### src/rtl/fp_div_pkg.sv
// Shared types and constants for the FP divide mantissa datapath.
package fp_div_pkg;

    localparam int unsigned MANT_W = 24;

    typedef enum logic [1:0] {
        IDLE = 2'd0,
        CALC = 2'd1,
        DONE = 2'd2
    } div_state_e;

endpackage

### src/rtl/div_trial_subtract.sv
// Combinational trial subtraction r - d, built as r + ~d + 1 on a ripple-carry chain.
module div_trial_subtract #(
    parameter int unsigned W = 25
) (
    input  logic [W-1:0] r_i,
    input  logic [W-1:0] d_i,
    output logic [W-1:0] diff_o,
    output logic         nonneg_o
);

    logic [W:0]   carry;
    logic [W-1:0] d_inv;

    assign d_inv = ~d_i;

    // Carry out of the top bit is the inverted borrow: set when r >= d.
    always_comb begin
        carry    = '0;
        diff_o   = '0;
        carry[0] = 1'b1;
        for (int i = 0; i < int'(W); i++) begin
            diff_o[i]    = r_i[i] ^ d_inv[i] ^ carry[i];
            carry[i + 1] = (r_i[i] & d_inv[i]) | (carry[i] & (r_i[i] ^ d_inv[i]));
        end
    end

    assign nonneg_o = carry[W];

endmodule

### src/rtl/seq_restoring_divider.sv
// Unsigned restoring divider, one quotient bit per clock, valid/ready on both sides.
module seq_restoring_divider
    import fp_div_pkg::*;
#(
    parameter int unsigned N = MANT_W
) (
    input  logic         clk,
    input  logic         reset,
    input  logic         in_valid,
    output logic         in_ready,
    input  logic [N-1:0] dividend,
    input  logic [N-1:0] divisor,
    output logic         out_valid,
    input  logic         out_ready,
    output logic [N-1:0] quotient,
    output logic [N-1:0] remainder,
    output logic         div_by_zero
);

    localparam int unsigned CW = $clog2(N + 1);
    localparam int unsigned RW = N + 1;

    div_state_e    state_q;
    logic [N-1:0]  q_q;
    logic [N-1:0]  d_q;
    logic [RW-1:0] r_q;
    logic [CW-1:0] cnt_q;
    logic          in_ready_q;
    logic          out_valid_q;
    logic          dz_q;

    logic [RW-1:0] r_shift;
    logic [RW-1:0] trial_diff;
    logic          trial_nonneg;

    // Shift {R,Q} left by one; the dividend MSB walks into the remainder.
    assign r_shift = {r_q[N-1:0], q_q[N-1]};

    div_trial_subtract #(
        .W(RW)
    ) u_trial (
        .r_i     (r_shift),
        .d_i     ({1'b0, d_q}),
        .diff_o  (trial_diff),
        .nonneg_o(trial_nonneg)
    );

    always_ff @(posedge clk) begin
        if (reset) begin
            state_q     <= IDLE;
            in_ready_q  <= 1'b1;
            out_valid_q <= 1'b0;
            q_q         <= '0;
            d_q         <= '0;
            r_q         <= '0;
            cnt_q       <= '0;
            dz_q        <= 1'b0;
        end else begin
            unique case (state_q)
                IDLE: begin
                    if (in_valid && in_ready_q) begin
                        q_q        <= dividend;
                        d_q        <= divisor;
                        r_q        <= '0;
                        cnt_q      <= CW'(N);
                        in_ready_q <= 1'b0;
                        // Zero divisor bypasses iteration with the saturated quotient.
                        if (divisor == '0) begin
                            dz_q        <= 1'b1;
                            q_q         <= '1;
                            r_q         <= RW'(dividend);
                            out_valid_q <= 1'b1;
                            state_q     <= DONE;
                        end else begin
                            dz_q    <= 1'b0;
                            state_q <= CALC;
                        end
                    end
                end
                CALC: begin
                    r_q   <= trial_nonneg ? trial_diff : r_shift;
                    q_q   <= {q_q[N-2:0], trial_nonneg};
                    cnt_q <= cnt_q - CW'(1);
                    if (cnt_q == CW'(1)) begin
                        out_valid_q <= 1'b1;
                        state_q     <= DONE;
                    end
                end
                DONE: begin
                    if (out_valid_q && out_ready) begin
                        out_valid_q <= 1'b0;
                        in_ready_q  <= 1'b1;
                        state_q     <= IDLE;
                    end
                end
                default: begin
                    out_valid_q <= 1'b0;
                    in_ready_q  <= 1'b1;
                    state_q     <= IDLE;
                end
            endcase
        end
    end

    assign in_ready    = in_ready_q;
    assign out_valid   = out_valid_q;
    assign quotient    = q_q;
    assign remainder   = r_q[N-1:0];
    assign div_by_zero = dz_q;

    // Final remainder is below the divisor, so the guard bit is clear.
    a_rem_msb_clear: assert property (@(posedge clk) disable iff (reset)
        (state_q == DONE) |-> !r_q[N]);

endmodule

### config.mk
export PLATFORM = ihp-sg13g2
export DESIGN_NAME = seq_restoring_divider
export DESIGN_NICKNAME = d
export VERILOG_FILES = /design/src/rtl/fp_div_pkg.sv /design/src/rtl/div_trial_subtract.sv /design/src/rtl/seq_restoring_divider.sv
export SDC_FILE = /design/constraint.sdc
export NUM_CORES = 1
export LEC_CHECK = 0
export ABC_AREA = 1
export BUFFER_PORTS_ARGS = -buffer_cell sg13g2_buf_2
export CAP_MARGIN = 20
export CORE_AREA = 20 20 171 174
export CTS_BUF_LIST = sg13g2_buf_16
export DETAILED_ROUTE_END_ITERATION = 8
export DIE_AREA = 0 0 191 194
export RECOVER_POWER = 100
export SLEW_MARGIN = 10
export SYNTH_ARGS = -nofsm -noshare
export SYNTH_HDL_FRONTEND = slang
export SYNTH_SLANG_ARGS = --single-unit
### constraint.sdc
create_clock -name clk -period 5.2 [get_ports clk]
set_clock_uncertainty 0.05 [all_clocks]
set_input_delay 1.04 -clock clk [delete_from_list [all_inputs] [get_ports clk]]
set_output_delay 1.04 -clock clk [all_outputs]
set_load 0.03 [all_outputs]
==> results of run 1 <==
worst max path at each step:
stage / depth (start not counted) / slack, ns / to
floorplan: 51 / 2.18 / r_q[4]$_SDFFE_PP0P_
global placement: 53 / 1.67 / r_q[12]$_SDFFE_PP0P_
detailed placement: 53 / 1.52 / r_q[0]$_SDFFE_PP0P_
CTS: 53 / 1.50 / r_q[0]$_SDFFE_PP0P_
global route: 53 / 0.58 / r_q[14]$_SDFFE_PP0P_
finish: 53 / 1.05 / r_q[0]$_SDFFE_PP0P_
worst max-delay path: cells and delay by family, from the launching register on:
kind | cells | cell delay, ns
and+or+nand+nor | 47 | 3.00
buffers and inverters | 4 | 0.56
DFF | 1 | 0.22
AOI/OAI and AO/OA | 2 | 0.20
cell usage in the layout, fill, tap and decap left out, types with 5 or more instances in the layout:
master	instances
a21oi_1	147
buf_1	107
o21ai_1	99
dfrbpq_1	82
tiehi	82
nand2_1	57
inv_1	51
buf_2	49
xnor2_1	44
nand2_2	27
nor2b_1	23
buf_16	17
nor2_1	11
nor3_1	6
nor4_1	5
per-stage QoR:
stage,hold WS (ns),total power [mW]
4_1_cts,0.253,3.58
6_report,0.246,3.49
3_5_place_dp,0.245,2.87
5_1_grt,0.262,3.73
2_1_floorplan,0.227,2.53
3_3_place_gp,0.240,2.85
report_power, final:
| part | total, mW | internal (mW) | switching, mW |
|---|---|---|---|
| sequential | 1.33 | 1.20 | 0.139 |
| combinational | 1.46 | 0.480 | 0.978 |
| clock | 0.695 | 0.479 | 0.215 |
flip-flops by register name, summed over array words and instances, names as in the netlist:
signal	flops
quotient	24
d_q	24
state_q	2
cnt_q	5
out_valid	1
div_by_zero	1
r_q	24
in_ready	1
logic make-up after synthesis:
group                     count (synthesis)
AOI/OAI and AO/OA                       251
xor gates and xnor gates                 45
buffers and inverters                    78
DFF                                      82
other                                     1
and+or+nand+nor                         139
final cells by class:
class / instances / area share (%)
tie: 82 / 5.38
clock buffer: 17 / 6.97
multi-input combinational: 435 / 37.6
clock inverter: 14 / 0.689
inverter: 39 / 1.99
sequential: 82 / 36.3
timing repair buffer: 156 / 11.0
per-layer routing:
layer | up-vias | GRT usage (%) | wire (um)
Metal1 | 2468 | - | -
Metal2 | 2082 | 17.7 | 9870
Metal3 | 71 | 13.2 | 9910
Metal4 | 0 | 0.149 | 469
Metal5 | - | 0 | 0
==> impl_metrics.prom, run 1 <==
# TYPE chip_impl_metric gauge
chip_impl_metric{name="finish.net_count",unit=""} 865
chip_impl_metric{name="finalMaxSlewViolations",unit=""} 0
chip_impl_metric{name="antenna_cells",unit=""} 0
chip_impl_info{name="r2r_start",value="d_q[0]$_SDFFE_PP0P_"} 1
chip_impl_info{name="synth.area.top_cells",value="dfrbpq_1, a21oi_1, o21ai_1"} 1
chip_impl_metric{name="wirelength",unit="mm"} 20.2
chip_impl_metric{name="ff_latch_area",unit="um^2"} 4020
chip_impl_metric{name="tapCellCount",unit=""} 0
chip_impl_info{name="cts_root_buf",value="buf_16"} 1
chip_impl_metric{name="irDropWorstVdd",unit="mV"} 3.67
chip_impl_info{name="slowest_stage",value="dfrbpq_1"} 1
chip_impl_metric{name="drv.max_cap_violation_count",unit=""} 0
chip_impl_metric{name="gp_routability_congestion",unit=""} 0.534
chip_impl_metric{name="post_synth_num_cell_types",unit=""} 29
chip_impl_info{name="most_area_hungry_cell_type_in_the_yosys_netlist",value="dfrbpq_1"} 1
chip_impl_metric{name="cts_max_level",unit=""} 4
chip_impl_info{name="worst_setup_path_end_kind",value="flop"} 1
chip_impl_metric{name="xor_and_xnor_area_share_after_synthesis",unit="%"} 7.32
chip_impl_metric{name="detailed_place_hpwl",unit="mm"} 16.7
chip_impl_metric{name="grt_use_total",unit="%"} 7.62
chip_impl_info{name="grt_setup_unrepaired",value="false"} 1
chip_impl_metric{name="synth_mux_area_share",unit="%"} 0
chip_impl_metric{name="post-cts-setup-buffers",unit=""} 0
chip_impl_metric{name="final_min_period_over_clock_period",unit="%"} 79.8
chip_impl_metric{name="grt_first_pass_wirelength",unit="mm"} 31.7
chip_impl_metric{name="static-leakage-power",unit="nW"} 777
chip_impl_info{name="startpoint",value="d_q[0]$_SDFFE_PP0P_"} 1
chip_impl_metric{name="initial_core_util",unit="%"} 39.1
chip_impl_metric{name="grt_pass1_vias",unit=""} 4976
chip_impl_metric{name="core_region_area",unit="um^2"} 22800
chip_impl_metric{name="peak_freq",unit="GHz"} 0.241
chip_impl_metric{name="cts-root-to-sink-buffers",unit=""} 2
chip_impl_metric{name="buffer_ports.inserted",unit=""} 102
chip_impl_metric{name="critical_path_arrival",unit="ns"} 4.19
chip_impl_metric{name="cp_max_fo",unit=""} 8
chip_impl_metric{name="power.density_cell_area",unit="nW/um^2"} 315
chip_impl_info{name="yosys.cell_count.top_type",value="a21oi_1"} 1
chip_impl_metric{name="worst_skew_pair.late_latency",unit="ns"} 0.22
chip_impl_metric{name="die_height",unit="um"} 194
chip_impl_metric{name="initialDrtViolationCount",unit=""} 250
chip_impl_info{name="crit_path_start_kind",value="flop"} 1
chip_impl_metric{name="yosysTopAreaCellShare",unit="%"} 45.0
chip_impl_metric{name="layout_min_cycle_time",unit="ns"} 4.15
chip_impl_info{name="path_type_of_the_worst_min_delay_path",value="flop to flop"} 1
chip_impl_metric{name="die-area",unit="um^2"} 37100
chip_impl_metric{name="cts_inserted_buffers",unit=""} 17
chip_impl_metric{name="synth.cell_area",unit="um^2"} 8920
chip_impl_metric{name="area_delta_synth_final",unit="%"} 24.0
chip_impl_metric{name="overflow",unit=""} 0
chip_impl_metric{name="fin_cells",unit=""} 825
chip_impl_metric{name="number_of_warnings_reported_in_the_yosys_synthesis_log",unit=""} 1
chip_impl_metric{name="cts_resized",unit=""} 0
chip_impl_metric{name="clk_slew_on_worst_s_h_paths",unit="ns"} 0.02
chip_impl_metric{name="reg2reg_setup_slack",unit="ns"} 1.05
chip_impl_metric{name="design_area",unit="um^2"} 11100
chip_impl_metric{name="cell_area_after_placement",unit="um^2"} 10400
chip_impl_metric{name="holdBufCountCts",unit=""} 0
chip_impl_metric{name="worst-slew-pin-transition",unit="ns"} 0.238
chip_impl_metric{name="post_synth_and_or_nand_nor_area_fraction",unit="%"} 14.1
chip_impl_info{name="run_status",value="finished, violations left"} 1
chip_impl_metric{name="synth-seq-cells",unit=""} 82
chip_impl_metric{name="layout.core_utilization",unit="%"} 48.5
chip_impl_info{name="hold_path_end",value="d_q[1]$_SDFFE_PP0P_"} 1
chip_impl_info{name="yosys_most_used_dff",value="dfrbpq_1"} 1
chip_impl_metric{name="ant_nets",unit=""} 0
chip_impl_metric{name="rows",unit=""} 40
chip_impl_metric{name="synth.yosys.seq_area_share",unit="%"} 45.0
chip_impl_metric{name="area_fraction_in_compound_gates_after_synthesis",unit="%"} 26.2
chip_impl_info{name="tritoncts",value="done"} 1
chip_impl_metric{name="filler_cell_count",unit=""} 1422
chip_impl_metric{name="post-place-ws",unit="ns"} 1.52
chip_impl_info{name="critical-path-top-cell-by-count",value="nand2_2"} 1
chip_impl_info{name="worstSetupPathType",value="flop to flop"} 1
chip_impl_info{name="crit-reg2reg-capture",value="r_q[0]$_SDFFE_PP0P_"} 1
chip_impl_metric{name="r2r.worst_path.cells",unit=""} 53
chip_impl_info{name="violated_checks",value="max-fanout violations"} 1
chip_impl_metric{name="timing.setup.tns",unit="ns"} 0
chip_impl_metric{name="vias",unit=""} 4621
chip_impl_metric{name="numPlacedInstances",unit=""} 794
chip_impl_metric{name="grt_antenna_before_repair",unit=""} 0
chip_impl_metric{name="setup_slack",unit="ns"} 1.05
chip_impl_metric{name="detail_route.wl_per_cell",unit="um"} 24.5
chip_impl_info{name="synthTopCellsByCount",value="a21oi_1, o21ai_1, dfrbpq_1, xnor2_1, nand2_1"} 1
chip_impl_metric{name="drcViolationCount",unit=""} 0
chip_impl_metric{name="final_hold_violation_count",unit=""} 0
chip_impl_metric{name="pin_count",unit=""} 103
chip_impl_metric{name="die_w",unit="um"} 191
chip_impl_metric{name="syn-instance-count",unit=""} 596
chip_impl_metric{name="timing.critical_path.required",unit="ns"} 5.24
chip_impl_metric{name="drt_first_pass_iters",unit=""} 4
chip_impl_metric{name="grt_start_max_net_pins",unit=""} 17
chip_impl_info{name="hold_path_start",value="d_q[1]$_SDFFE_PP0P_"} 1
chip_impl_metric{name="layout-drive-gt1-share",unit="%"} 11.6
chip_impl_metric{name="multiInputGateArea",unit="um^2"} 4160
chip_impl_info{name="synth_comb_area_leader",value="compound AO/OA/AOI/OAI gates"} 1
chip_impl_metric{name="max_fanout_violation_count",unit=""} 1
chip_impl_metric{name="holdPathStages",unit=""} 2
chip_impl_metric{name="synthesis.area_per_instance",unit="um^2"} 15.0
chip_impl_metric{name="critical-path-max-stage-delay",unit="ns"} 0.22
chip_impl_metric{name="relSlewSlack",unit="%"} 90.5
chip_impl_metric{name="setup_violations",unit=""} 0
chip_impl_metric{name="cts_sinks",unit=""} 82
chip_impl_metric{name="viasPerCell",unit=""} 5.60
Power figures use the tool's default switching activity.
==> run 2: changes to the inputs <==
Settings changed: ABC_AREA 1 to 0, CORE_AREA 20 20 171 174 to 20 20 186 189, DIE_AREA 0 0 191 194 to 0 0 206 209.
Clock period 5.2 ns to 4 ns, I/O delays scaled along.
==> run 2 against run 1 <==
Compared with the run above:
- the run still ends with max-fanout violations unresolved
- clock power grew 30%
- combinational power shrank 12%
- critical path depth shrank 40
- register-to-register slack gained 0.03 ns
- final cell count grew 21%
- worst setup slack gained 0.031 ns
- wire length grew 29%
- synthesized area grew 21%
- critical endpoint is now r_q[11]$_SDFFE_PP0P_
- fmax grew 42%
- hold slack gained 0.0030 ns
- cell area grew 15%
==> impl_metrics.prom, run 2 <==
# TYPE chip_impl_metric gauge
chip_impl_metric{name="finalMaxSlewViolations",unit=""} 0
chip_impl_metric{name="drv.max_cap_violation_count",unit=""} 0
chip_impl_info{name="worst_setup_path_end_kind",value="flop"} 1
chip_impl_metric{name="cts_resized",unit=""} 0
chip_impl_metric{name="synthesis.area_per_instance",unit="um^2"} 13.8
chip_impl_metric{name="cp_max_fo",unit=""} 8
chip_impl_info{name="mostFrequentLayoutCells",value="buf_1, a21oi_1, nand2_1, o21ai_1"} 1
chip_impl_metric{name="gp_routability_congestion",unit=""} 0.502
chip_impl_info{name="worstSetupPathType",value="flop to flop"} 1
chip_impl_info{name="yosys.cell_count.top_type",value="a21oi_1"} 1
chip_impl_metric{name="number_of_warnings_reported_in_the_yosys_synthesis_log",unit=""} 1
chip_impl_metric{name="die_w",unit="um"} 206
chip_impl_metric{name="clk_slew_on_worst_s_h_paths",unit="ns"} 0.02
chip_impl_info{name="cts_root_buf",value="buf_16"} 1
chip_impl_metric{name="initialDrtViolationCount",unit=""} 361
chip_impl_metric{name="post_synth_num_cell_types",unit=""} 41
chip_impl_metric{name="detailed_place_hpwl",unit="mm"} 21.2
chip_impl_info{name="tritoncts",value="done"} 1
chip_impl_metric{name="setup_violations",unit=""} 0
chip_impl_metric{name="worst_skew_pair.late_latency",unit="ns"} 0.23
chip_impl_metric{name="max_fanout_violation_count",unit=""} 1
chip_impl_metric{name="critical-path-max-stage-delay",unit="ns"} 0.34
chip_impl_metric{name="static-leakage-power",unit="nW"} 961
chip_impl_metric{name="rows",unit=""} 44
chip_impl_info{name="synthTopCellsByCount",value="a21oi_1, nand2_1, o21ai_1, dfrbpq_1, nor2_1"} 1
chip_impl_metric{name="timing.setup.tns",unit="ns"} 0
chip_impl_metric{name="grt_start_max_net_pins",unit=""} 17
chip_impl_metric{name="numPlacedInstances",unit=""} 969
chip_impl_metric{name="synth.cell_area",unit="um^2"} 10800
chip_impl_metric{name="post-cts-setup-buffers",unit=""} 0
chip_impl_metric{name="antenna_cells",unit=""} 0
chip_impl_metric{name="core_region_area",unit="um^2"} 27500
chip_impl_metric{name="final_hold_violation_count",unit=""} 0
chip_impl_metric{name="switching_share",unit="%"} 33.4
chip_impl_metric{name="die-area",unit="um^2"} 43100
chip_impl_info{name="crit_path_start_kind",value="flop"} 1
chip_impl_info{name="most_common_library_cell_in_the_layout_ignoring_fill_and_taps",value="buf_1"} 1
chip_impl_metric{name="worst-slew-pin-transition",unit="ns"} 0.434
chip_impl_metric{name="holdBufCountCts",unit=""} 0
chip_impl_metric{name="combinationalPowerShare",unit="%"} 36.0
chip_impl_metric{name="pin_count",unit=""} 103
chip_impl_metric{name="fin_cells",unit=""} 1000
chip_impl_info{name="most_area_hungry_cell_type_in_the_yosys_netlist",value="dfrbpq_1"} 1
chip_impl_metric{name="finish.net_count",unit=""} 1040
chip_impl_metric{name="timing.critical_path.required",unit="ns"} 4.04
chip_impl_metric{name="yosysTopAreaCellShare",unit="%"} 37.3
chip_impl_metric{name="cts_inserted_buffers",unit=""} 17
chip_impl_metric{name="cts_max_level",unit=""} 4
chip_impl_metric{name="area_delta_synth_final",unit="%"} 18.2
chip_impl_metric{name="vias",unit=""} 5970
chip_impl_metric{name="final_min_period_over_clock_period",unit="%"} 73.0
chip_impl_info{name="crit_path_cell_trace",value="nor2b_1 -> a221oi_1 -> o21ai_1 -> a21o_1 -> nand2_1 -> a221oi_1 -> or3_1 -> a21oi_1 -> buf_1 -> buf_1 -> o21ai_1 -> xnor2_1 -> a21o_1"} 1
chip_impl_info{name="yosys_most_used_dff",value="dfrbpq_1"} 1
chip_impl_metric{name="peak_freq",unit="GHz"} 0.343
chip_impl_metric{name="irDropWorstVdd",unit="mV"} 5.75
chip_impl_metric{name="detail_route.wl_per_cell",unit="um"} 26.1
chip_impl_info{name="violated_checks",value="max-fanout violations"} 1
chip_impl_metric{name="grt_antenna_before_repair",unit=""} 0
chip_impl_info{name="grt_setup_unrepaired",value="false"} 1
chip_impl_info{name="path_type_of_the_worst_min_delay_path",value="flop to flop"} 1
chip_impl_metric{name="cts-root-to-sink-buffers",unit=""} 2
chip_impl_metric{name="die_height",unit="um"} 209
chip_impl_metric{name="drt_first_pass_iters",unit=""} 5
chip_impl_metric{name="overflow",unit=""} 0
chip_impl_metric{name="ant_nets",unit=""} 0
chip_impl_metric{name="critical_path_arrival",unit="ns"} 2.96
chip_impl_metric{name="relSlewSlack",unit="%"} 82.7
chip_impl_metric{name="grt_use_total",unit="%"} 8.15
chip_impl_metric{name="power.clock.fraction",unit="%"} 25.3
chip_impl_metric{name="pwr-share-seq",unit="%"} 38.7
chip_impl_metric{name="tapCellCount",unit=""} 0
chip_impl_metric{name="buffer_ports.inserted",unit=""} 102
chip_impl_metric{name="cts_sinks",unit=""} 82
chip_impl_metric{name="psw",unit="mW"} 1.20
chip_impl_metric{name="synth-seq-cells",unit=""} 82
chip_impl_info{name="synth.area.top_cells",value="dfrbpq_1, a21oi_1, o21ai_1"} 1
chip_impl_metric{name="grt_pass1_vias",unit=""} 5977
chip_impl_info{name="slowest_stage",value="o21ai_1"} 1
chip_impl_metric{name="layout_min_cycle_time",unit="ns"} 2.92
chip_impl_metric{name="cell_int_power",unit="mW"} 2.38
chip_impl_metric{name="layout-drive-gt1-share",unit="%"} 7.70
chip_impl_metric{name="initial_core_util",unit="%"} 39.1
chip_impl_metric{name="grt_first_pass_wirelength",unit="mm"} 40.1
chip_impl_metric{name="drcViolationCount",unit=""} 0
chip_impl_metric{name="synth.yosys.seq_area_share",unit="%"} 37.3
chip_impl_metric{name="syn-instance-count",unit=""} 783
chip_impl_metric{name="power.density_cell_area",unit="nW/um^2"} 281
chip_impl_metric{name="viasPerCell",unit=""} 5.97
chip_impl_metric{name="wirelength",unit="mm"} 26.1
chip_impl_info{name="run_status",value="finished, violations left"} 1
## run 2: logic make-up (layout without fill, tap and decap cells)
family / Yosys count / after routing / share of synthesized area [%]
buf+inv: 94 / 230 / 8.71
flops: 82 / 82 / 37.3
mux: 2 / 2 / 0.337
xor+xnor: 31 / 31 / 4.18
other cells: 1 / 82 / 0.0674
compound gates: 248 / 248 / 23.0
simple gates: 325 / 325 / 26.4
## run 2: cell type report
type | instances | area (um^2)
clock inverters | 14 | 76.2
multi-input cells | 606 | 5790
repair buffers | 166 | 1290
tie cells | 82 | 595
flip-flops and latches | 82 | 4020
clock buffers | 17 | 771
inverters | 33 | 192
fillers | 1794 | 14800
## run 2: path summary, 6_finish.rpt
path                                               start                       end  slack, ns  cells after the start
worst max-delay path                 d_q[0]$_SDFFE_PP0P_      r_q[11]$_SDFFE_PP0P_       1.08                     13
worst min-delay path            div_by_zero$_SDFFE_PP0P_  div_by_zero$_SDFFE_PP0P_       0.25                      2
worst max register to register       d_q[0]$_SDFFE_PP0P_      r_q[11]$_SDFFE_PP0P_       1.08                     13
worst min register to register  div_by_zero$_SDFFE_PP0P_  div_by_zero$_SDFFE_PP0P_       0.25                      2
## run 2: critical path, delay by kind of cell (launching register included)
| family | cells | cell delay [ns] |
|---|---|---|
| compound gates | 7 | 1.54 |
| xor+xnor | 1 | 0.12 |
| buf+inv | 2 | 0.32 |
| flops | 1 | 0.20 |
| simple gates | 3 | 0.57 |
## run 2: stage by stage
step	hold slack [ns]	power, mW	area [um^2]	utilization (%)	setup slack, ns
floorplan	0.238	2.42	11400	-	1.76
global placement	0.248	2.70	12000	43.6	1.34
detailed placement	0.250	2.71	12000	43.6	1.28
CTS	0.257	3.63	12800	46.6	1.25
global route	0.289	3.78	12700	46.2	0.818
finish	0.249	3.58	12700	46.2	1.08
## run 2: layer usage
| metal | part of all wire [%] | global-route usage [%] | routed length [um] |
|---|---|---|---|
| Metal4 | 3.5 | 0.0715 | 917 |
| Metal2 | 52 | 20.4 | 13700 |
| Metal5 | 0.13 | 0 | 33 |
| Metal3 | 44 | 12.9 | 11500 |
## run 2: power by group through the flow
| stage | Combinational [mW] | Clock, mW | Sequential [mW] |
|---|---|---|---|
| after CTS | 1.32 | 0.919 | 1.39 |
| after global routing | 1.43 | 0.950 | 1.40 |
| after global placement | 1.30 | 0 | 1.40 |
| final | 1.29 | 0.905 | 1.39 |
| after floorplan | 0.974 | 0 | 1.44 |
| after detailed placement | 1.31 | 0 | 1.40 |
==> run 3: changes to the inputs <==
Settings changed: ABC_AREA 0 to 1, CORE_AREA 20 20 186 189 to 20 20 171 174, DIE_AREA 0 0 206 209 to 0 0 191 194.
Clock period 4 ns to 2.6 ns, I/O delays scaled along.
==> run 3 against run 2 <==
Compared with the run above:
- utilization increased by 10 points
- global-route usage is 1.2 points higher
- die area shrank 14%
- critical path depth increased by 29
- wire length decreased by 4.2%
- the flow finishes with violations (max-fanout violations, negative setup slack)
- critical endpoint is now r_q[6]$_SDFFE_PP0P_
- flip-flop and latch count is the same
- non-clock buffer count increased by 178
- worst setup slack got worse by 1.8 ns
- hold slack better by 0.014 ns
- final cell count increased by 1.3%
- register-to-register slack lost 1.8 ns
==> impl_metrics.prom, run 3 (synthesis results as in run 1) <==
# TYPE chip_impl_metric gauge
chip_impl_info{name="run_status",value="finished, violations left"} 1
chip_impl_info{name="violated_checks",value="max-fanout violations, negative setup slack"} 1
chip_impl_metric{name="worst-slew-pin-transition",unit="ns"} 0.343
chip_impl_metric{name="layout-drive-gt1-share",unit="%"} 17.7
chip_impl_metric{name="vias",unit=""} 5602
chip_impl_info{name="critical-path-top-cell-by-count",value="buf_1"} 1
chip_impl_metric{name="holdPathStages",unit=""} 2
chip_impl_metric{name="cts_inserted_buffers",unit=""} 17
chip_impl_metric{name="grt_pass1_vias",unit=""} 5684
chip_impl_metric{name="max_fanout_violation_count",unit=""} 1
chip_impl_metric{name="r2r.worst_path.cells",unit=""} 42
chip_impl_metric{name="post-place-ws",unit="ns"} -0.495
chip_impl_metric{name="tapCellCount",unit=""} 0
chip_impl_metric{name="initialDrtViolationCount",unit=""} 391
chip_impl_metric{name="cts-root-to-sink-buffers",unit=""} 2
chip_impl_metric{name="grt_start_max_net_pins",unit=""} 17
chip_impl_metric{name="antenna_cells",unit=""} 0
chip_impl_info{name="grt_setup_unrepaired",value="true"} 1
chip_impl_metric{name="grt_first_pass_wirelength",unit="mm"} 38.5
chip_impl_metric{name="finalMaxSlewViolations",unit=""} 0
chip_impl_metric{name="final_hold_violation_count",unit=""} 0
chip_impl_metric{name="die_w",unit="um"} 191
chip_impl_info{name="worst_setup_path_end_kind",value="flop"} 1
chip_impl_metric{name="layout_min_cycle_time",unit="ns"} 3.27
chip_impl_metric{name="area_delta_synth_final",unit="%"} 43.5
chip_impl_info{name="path_type_of_the_worst_min_delay_path",value="flop to flop"} 1
chip_impl_metric{name="die_height",unit="um"} 194
chip_impl_metric{name="setup_violations",unit=""} 25
chip_impl_metric{name="critical_path_arrival",unit="ns"} 3.32
chip_impl_metric{name="drv.max_cap_violation_count",unit=""} 0
chip_impl_metric{name="cts_sinks",unit=""} 82
chip_impl_metric{name="detailed_place_hpwl",unit="mm"} 16.9
chip_impl_metric{name="gp_routability_congestion",unit=""} 0.533
chip_impl_info{name="slowest_stage",value="dfrbpq_1"} 1
chip_impl_metric{name="worst_skew_pair.late_latency",unit="ns"} 0.22
chip_impl_metric{name="peak_freq",unit="GHz"} 0.305
chip_impl_metric{name="hold_slack",unit="ns"} 0.263
chip_impl_metric{name="overflow",unit=""} 0
chip_impl_metric{name="buffer_ports.inserted",unit=""} 102
chip_impl_metric{name="final_min_period_over_clock_period",unit="%"} 126
chip_impl_info{name="most_common_library_cell_in_the_layout_ignoring_fill_and_taps",value="buf_1"} 1
chip_impl_metric{name="wirelength",unit="mm"} 25.0
chip_impl_metric{name="drcViolationCount",unit=""} 0
chip_impl_metric{name="setup_slack",unit="ns"} -0.674
chip_impl_metric{name="relSlewSlack",unit="%"} 86.3
chip_impl_metric{name="rows",unit=""} 40
chip_impl_metric{name="cp_max_fo",unit=""} 3
chip_impl_metric{name="drt_first_pass_iters",unit=""} 4
chip_impl_metric{name="pin_count",unit=""} 103
chip_impl_metric{name="filler_cell_count",unit=""} 1274
chip_impl_metric{name="holdBufCountCts",unit=""} 0
chip_impl_metric{name="grt_use_total",unit="%"} 9.39
chip_impl_info{name="crit_path_start_kind",value="flop"} 1
chip_impl_metric{name="clk_slew_on_worst_s_h_paths",unit="ns"} 0.03
chip_impl_metric{name="timing.critical_path.required",unit="ns"} 2.65
chip_impl_info{name="mostFrequentLayoutCells",value="buf_1, a21oi_1, o21ai_1, tiehi"} 1
chip_impl_metric{name="core_region_area",unit="um^2"} 22800
chip_impl_metric{name="die-area",unit="um^2"} 37100
chip_impl_metric{name="detail_route.wl_per_cell",unit="um"} 24.7
chip_impl_metric{name="finish.net_count",unit=""} 1053
chip_impl_metric{name="cts_max_level",unit=""} 4
chip_impl_info{name="tritoncts",value="done"} 1
chip_impl_metric{name="viasPerCell",unit=""} 5.53
chip_impl_metric{name="initial_core_util",unit="%"} 39.1
chip_impl_metric{name="critical-path-max-stage-delay",unit="ns"} 0.17
chip_impl_info{name="worstSetupPathType",value="flop to flop"} 1
chip_impl_metric{name="ant_nets",unit=""} 0
chip_impl_metric{name="grt_antenna_before_repair",unit=""} 0
chip_impl_info{name="cts_root_buf",value="buf_16"} 1
## run 3: cell types whose count changed in the layout (fill, tap and decap cells not counted), moves of 30 or more
cell     delta
buf_1     +140
buf_2      +30
nand2_1    -66
nand2_2    +44
nand3_1    -30
nor2_1     -33
## run 3: worst max-delay path, delay by kind of cell, from the launching register on
family	cells	cell delay, ns
xor gates and xnor gates	1	0.10
and+or+nand+nor	9	0.45
DFF	1	0.17
AOI/OAI and AO/OA	4	0.31
buffers and inverters	28	2.05
## run 3: per-stage QoR
stage	utilization, %	cell area (um^2)	setup TNS, ns	cells
6_report	56.2	12800	-15.62	1013
5_1_grt	56.2	12800	-22.24	1013
4_1_cts	56.6	12900	-10.01	1027
3_5_place_dp	47.3	10800	-10.98	838
3_3_place_gp	47.3	10800	-8.84	838
2_1_floorplan	-	9510	-8.91	677
## run 3: per-layer routing
layer   GRT usage (%)  vias to the layer above  routed length [um]
Metal5              0                        -                   7
Metal4           1.65                        4                1850
Metal3           13.2                      244               10200
Metal2           24.4                     2517               13000
Metal1              -                     2837                   -
## run 3: area by class of cell
cell class,instances,area (um^2),share of cell area [%]
repair buffers,344,2760,21.6
multi-input cells,435,4350,34.0
tie cells,82,595,4.65
clock inverters,14,76.2,0.595
flip-flops and latches,82,4020,31.4
clock buffers,17,771,6.02
inverters,39,220,1.72
## run 3: final timing paths
| check | from | to | slack (ns) |
|---|---|---|---|
| worst max-delay path | d_q[1]$_SDFFE_PP0P_ | r_q[6]$_SDFFE_PP0P_ | -0.67 |
| worst max register to register | d_q[1]$_SDFFE_PP0P_ | r_q[6]$_SDFFE_PP0P_ | -0.67 |
| worst min register to register | d_q[11]$_SDFFE_PP0P_ | d_q[11]$_SDFFE_PP0P_ | 0.26 |
| worst min-delay path | d_q[11]$_SDFFE_PP0P_ | d_q[11]$_SDFFE_PP0P_ | 0.26 |
## run 3: timing repair
action,CTS,global route
resized for setup,19,10
setup buffers,159,5
setup endpoints to repair,25,25
endpoints found under the hold margin,0,0
pin swaps,5,7
Power of run 3 is not shown: default switching activity piles up to over one toggle a cycle in this logic, so the estimate is an artifact.
